===== config.mk =====
export PLATFORM = asap7
export DESIGN_NAME = cgr_reader
export DESIGN_NICKNAME = d
export VERILOG_FILES = /design/src/rtl/mfa_pkg.sv /design/src/rtl/cgr_decode.sv /design/src/rtl/cgr_reader.sv
export SDC_FILE = /design/constraint.sdc
export NUM_CORES = 1
export LEC_CHECK = 0
export ABC_AREA = 1
export BUFFER_PORTS_ARGS = -buffer_cell BUFx2_ASAP7_75t_R
export CORE_MARGIN = 0.5
export CORE_UTILIZATION = 39
export CORNER = BC
export DETAILED_ROUTE_END_ITERATION = 8
export GPL_TIMING_DRIVEN = 0
export HOLD_SLACK_MARGIN = 15.0
export PLACE_DENSITY = 0.62
export RECOVER_POWER = 100
export SYNTH_ARGS = -nofsm -noshare
export SYNTH_HDL_FRONTEND = slang
export SYNTH_HIERARCHICAL = 1
export SYNTH_MINIMUM_KEEP_SIZE = 0
export SYNTH_SLANG_ARGS = --single-unit

===== constraint.sdc =====
# times in ps, capacitances in fF
create_clock -name CLK -period 210 [get_ports CLK]
set_input_delay 0 -clock CLK [delete_from_list [all_inputs] [get_ports CLK]]
set_output_delay 0 -clock CLK [all_outputs]
set_load 1 [all_outputs]

===== src/rtl/mfa_pkg.sv =====
// ---------------------------------------------------------------------------
// mfa_pkg
// Shared definitions for the MFA k-mer counting slice.
//   SYM_W        : bits per nucleotide symbol
//   addr_w(k)    : CGR memory address width for a k-mer of length k
//   cgr_state_t  : state encoding of the cgr_reader scan FSM
// ---------------------------------------------------------------------------
package mfa_pkg;

  localparam int SYM_W = 2;

  // One x bit and one y bit per symbol, so the address is SYM_W*k wide.
  function automatic int addr_w(input int k);
    return SYM_W * k;
  endfunction

  typedef enum logic [2:0] {
    S_IDLE    = 3'd0,
    S_ISSUE   = 3'd1,
    S_CAPTURE = 3'd2,
    S_OUT     = 3'd3,
    S_FIN     = 3'd4
  } cgr_state_t;

endpackage


===== src/rtl/cgr_decode.sv =====
// ---------------------------------------------------------------------------
// cgr_decode
// Purely combinational reorder of a CGR address {x, y} into its k-mer.
// Symbol of age i (0 = newest) is {x[K-1-i], y[K-1-i]} and lands in
// o_kmer[2i+1:2i], so the oldest symbol ends up in the MSBs.
//   i_addr : CGR address, x in the upper K bits, y in the lower K bits
//   o_kmer : decoded k-mer
// ---------------------------------------------------------------------------
module cgr_decode
  import mfa_pkg::*;
#(
  parameter int DATA_LEN = 3
) (
  input  logic [2*DATA_LEN-1:0] i_addr,
  output logic [2*DATA_LEN-1:0] o_kmer
);

  for (genvar i = 0; i < DATA_LEN; i++) begin : g_sym
    assign o_kmer[SYM_W*i+1] = i_addr[2*DATA_LEN-1-i];
    assign o_kmer[SYM_W*i]   = i_addr[DATA_LEN-1-i];
  end

endmodule


===== src/rtl/cgr_reader.sv =====
// ---------------------------------------------------------------------------
// cgr_reader
// Scans the whole CGR count memory in ascending address order, absorbs the
// 1-cycle read latency, decodes each address into its k-mer and streams
// (address, k-mer, count) records downstream. Zero counts may be skipped.
//   CLK, RST     : clock, asynchronous active-high reset
//   start        : begin a scan (honoured only in IDLE)
//   skip_zero    : drop zero-count records (latched at start)
//   mem_ren/addr : memory read request, mem_rdata valid one cycle later
//   out_valid/out_ready/out_addr/out_kmer/out_count : record stream
//   busy         : FSM not in IDLE
//   done         : one-cycle pulse at scan end
//
// Handshake: a record transfers on a cycle where out_valid && out_ready.
// Once out_valid rises, it and the payload stay constant until transfer.
// ---------------------------------------------------------------------------
module cgr_reader
  import mfa_pkg::*;
#(
  parameter int DATA_LEN = 3,
  parameter int CNT_W    = 16
) (
  input  logic                        CLK,
  input  logic                        RST,
  input  logic                        start,
  input  logic                        skip_zero,
  output logic                        mem_ren,
  output logic [2*DATA_LEN-1:0]       mem_addr,
  input  logic [CNT_W-1:0]            mem_rdata,
  output logic                        out_valid,
  input  logic                        out_ready,
  output logic [2*DATA_LEN-1:0]       out_addr,
  output logic [2*DATA_LEN-1:0]       out_kmer,
  output logic [CNT_W-1:0]            out_count,
  output logic                        busy,
  output logic                        done
);

  localparam int AW = addr_w(DATA_LEN);
  localparam int IW = AW + 1;
  // One extra index bit so the increment past the last entry never wraps.
  localparam logic [IW-1:0] LAST_IDX = {1'b0, {AW{1'b1}}};

  cgr_state_t          r_state;
  cgr_state_t          w_next;
  logic [IW-1:0]       r_idx;
  logic                r_skip;
  logic [AW-1:0]       r_out_addr;
  logic [AW-1:0]       r_out_kmer;
  logic [CNT_W-1:0]    r_out_count;
  logic [AW-1:0]       w_kmer;
  logic                w_scan_init;
  logic                w_idx_inc;
  logic                w_last;

  cgr_decode #(.DATA_LEN(DATA_LEN)) u_decode (
    .i_addr (r_idx[AW-1:0]),
    .o_kmer (w_kmer)
  );

  assign w_last = (r_idx == LAST_IDX);

  always_comb begin
    w_next      = r_state;
    w_scan_init = 1'b0;
    w_idx_inc   = 1'b0;
    case (r_state)
      S_IDLE: begin
        if (start) begin
          w_next      = S_ISSUE;
          w_scan_init = 1'b1;
        end
      end
      S_ISSUE: w_next = S_CAPTURE;
      S_CAPTURE: begin
        if (r_skip && (mem_rdata == '0)) begin
          if (w_last) begin
            w_next = S_FIN;
          end else begin
            w_next    = S_ISSUE;
            w_idx_inc = 1'b1;
          end
        end else begin
          w_next = S_OUT;
        end
      end
      S_OUT: begin
        if (out_ready) begin
          if (w_last) begin
            w_next = S_FIN;
          end else begin
            w_next    = S_ISSUE;
            w_idx_inc = 1'b1;
          end
        end
      end
      S_FIN:   w_next = S_IDLE;
      default: w_next = S_IDLE;
    endcase
  end

  always_ff @(posedge CLK or posedge RST) begin
    if (RST) begin
      r_state     <= S_IDLE;
      r_idx       <= '0;
      r_skip      <= 1'b0;
      r_out_addr  <= '0;
      r_out_kmer  <= '0;
      r_out_count <= '0;
    end else begin
      r_state <= w_next;
      if (w_scan_init) begin
        r_idx  <= '0;
        r_skip <= skip_zero;
      end else if (w_idx_inc) begin
        r_idx <= r_idx + 1'b1;
      end
      // Payload is loaded only in CAPTURE, which keeps it frozen during OUT.
      if (r_state == S_CAPTURE) begin
        r_out_addr  <= r_idx[AW-1:0];
        r_out_kmer  <= w_kmer;
        r_out_count <= mem_rdata;
      end
    end
  end

  // Read request is a pure decode of the state: one read per ISSUE visit.
  assign mem_ren   = (r_state == S_ISSUE);
  assign mem_addr  = (r_state == S_ISSUE) ? r_idx[AW-1:0] : '0;
  assign out_valid = (r_state == S_OUT);
  assign out_addr  = r_out_addr;
  assign out_kmer  = r_out_kmer;
  assign out_count = r_out_count;
  assign busy      = (r_state != S_IDLE);
  assign done      = (r_state == S_FIN);

endmodule


==> out/results.txt <==
Worst skew pair latency -> 39 ps
First-pass GRT wire length -> 1.06 mm
CTS clock-pin slew for the worst setup and hold paths -> 26 ps
Power Total -> 1.55 mW
Register share of total power -> 0.321
Worst setup path class -> flop to flop
Min Tclk post-route -> 203 ps
Avg Inst Size Synth -> 0.128 um2
Simple-Gate Fraction of Synth Area -> 0.293
Compound-Gate Fraction of Synth Area -> 0.125
Dpl hpwl -> 451 um
Die Area -> 101 um2
Peak supply drop -> 7.72 mV
Clock Power Share -> 0.109
Worst slack at placement -> 14.8 ps
Std cell rows -> 33
Die width -> 10.0 um
1st-iter DRT viols -> 30
Final Max Tran Viols -> 0
CTS root buf -> BUFx2
Power Internal -> 0.932 mW
DRC -> 0
Nets@finish -> 437
Yosys warnings -> 33
Crit share post-route -> 0.965
Area leader, netlist -> DFFASRHQNx1
Final std cell area, no fill -> 45.2 um2
Vias in the first global route -> 2515
Post-Synthesis Cell Area -> 31.9 um2
Slowest-stage cell, CP -> DFFASRHQNx1
XOR/XNOR share of the synthesized area -> 0.0100
Mapped Cells -> 250
Core box area -> 79.9 um2
Total congestion overflow -> 0
Synth top area share -> 0.463
Max Cap Viol -> 0
Hold Vio Cnt, Final -> 0
Dpl cell area -> 39.7 um2
Top cells by area, synth -> DFFASRHQNx1, AND3x1, AO21x1, INVx1, NOR2x1
Slew @ Worst Pin -> 239 ps
Setup ws final -> 7.38 ps
Buffers and inverters on the worst path -> 3
Slowest stage delay, CP -> 53 ps
Layout Skew -> 3.88 ps
Setup Total Neg Slack -> 0 ps
Adder-Cell Fraction of Synth Area -> 0
I/O pin count -> 59
Max FO, Critical Path -> 8
Layout area overhead -> 41.4%
Die H -> 10.0 um
Total GRT Usage -> 0.0830
Pleak -> 22.2 nW
Count of cell types in the netlist -> 22
# diodes -> 0
Worst hold path class -> primary input to flop
WL/cell -> 1.33 um
Switching power -> 0.617 mW
Seq/Total Area, Yosys -> 0.463
Largest net degree at the start of global routing -> 40
I/O Buffers -> 58
Worst path cell trace -> INVx2, NOR2x2, NAND2x2, NOR2x2, BUFx2, INVx3, NAND2x2, OAI21x1, NAND2x1, NAND2x1
Most common cell in the netlist -> INVx1
Ratio of cells with drive above 1 in the final layout -> 0.405
Sw Share -> 0.398
Router iterations before antenna repair -> 2
Global placement routability congestion -> 0.512
Async SR Flop Fraction -> 1.00
Fmax -> 4940 MHz
Starting Density -> 0.400
# setup viols final -> 0
Top post-synthesis cells by count -> INVx1, DFFASRHQNx1, AND3x1, AO21x1, NOR2x1
Layout filler cell count -> 487
CTS buffer count -> 5
DRT antenna net count -> 0
CTS Buffer Depth -> 2
H-tree depth -> 2
Worst Path Required -> 239 ps
Largest family of logic cells by synthesized area -> simple AND/OR/NAND/NOR gates
Setup crit start kind -> flop
Post-Route WL -> 640 um
Status -> finished clean
Top FF cell, synth -> DFFASRHQNx1
Power per Cell Area -> 34300 mW/mm2
Worst Path Arrival -> 231 ps
Logic pwr share -> 0.570
Clock Sinks -> 39
Vias/cell -> 5.42
CTS tree -> done
Crit path capture type -> flop
RSZ-0062 raised after global routing -> false
DR vias -> 2619
CP delay by family, top -> simple AND/OR/NAND/NOR gates
Yosys reg bits -> 39
Slew margin rel. -> 0.252
-- metal layers --
metal | wire, um | global-route usage
M3 | 316 | 0.171
M6 | 0 | 0
M4 | 54 | 0.0291
M7 | 0 | 0
M2 | 248 | 0.181
M5 | 21 | 0.0238
-- sequential cells by signal, summed over array words and instances, names as in the netlist --
signal / flops
out_addr: 6
out_count: 16
out_kmer: 6
r_idx: 7
r_skip: 1
r_state: 3
-- repair_timing --
item / in CTS / in global routing
hold buffers: 58 / 1
gates resized for setup: 0 / 0
setup buffers: 0 / 4
endpoints found under the hold margin: 27 / 1
endpoints found under the setup margin: 0 / 4
-- final cells by class --
class	count	area (um2)	area share
sequential	39	14.8	0.327
multi-input combinational	143	13.7	0.303
timing repair buffer	121	8.86	0.196
inverter	52	2.33	0.0517
tap	66	1.92	0.0426
tie	39	1.71	0.0378
buffer	15	1.09	0.0242
clock buffer	8	0.787	0.0174
-- worst paths after layout --
check,endpoint,depth (start not counted),startpoint,slack (ps)
setup / recovery,r_idx[5],10,r_state[2],7
hold / removal,out_count[12],6,mem_rdata[12],18
hold reg to reg,out_count[8],2,out_count[8],48
max in group asynchronous,out_addr[5],2,RST,155
min in group asynchronous,out_count[14],2,RST,22
setup reg to reg,r_idx[5],10,r_state[2],7
-- tightest hold or removal path: cells and delay by family --
| family | cells | cell delay (ps) |
|---|---|---|
| buffers and inverters | 4 | 49 |
| AOI/OAI and AO/OA | 1 | 12 |
| and+or+nand+nor | 1 | 10 |
-- kinds of logic (layout without fill, tap and decap cells) --
family,after synthesis,after routing
xor gates and xnor gates,2,2
and+or+nand+nor,99,99
AOI/OAI and AO/OA,42,42
other,1,39
buffers and inverters,67,196
DFF,39,39
-- power groups by stage --
stage                     logic (mW)  clock network [mW]  registers [mW]
after floorplan                0.628                   0           0.501
after global placement         0.810                   0           0.507
after detailed placement       0.814                   0           0.509
after CTS                      0.867               0.174           0.501
after global routing           0.932               0.180           0.504
final                          0.884               0.169           0.497
-- stage by stage --
step	util	hold slack (ps)	instances
2_1_floorplan	-	3.82	288
3_3_place_gp	0.498	20.0	412
3_5_place_dp	0.498	19.9	412
4_1_cts	0.560	15.0	478
5_1_grt	0.565	16.6	483
6_report	0.565	17.9	483
-- layout by cell type, fill, tap and decap left out, drive strengths merged --
cell type / instances
AND3: 33
OAI21: 6
OR3: 1
AO21: 31
TIEHI: 39
XOR2: 2
BUF: 144
DFFASRHQN: 39
AND2: 11
NOR2: 27
AOI21: 4
NAND3: 3
NOR3: 1
NAND2: 22
OR2: 1
INV: 52
OA21: 1
Power figures use the tool's default switching activity.
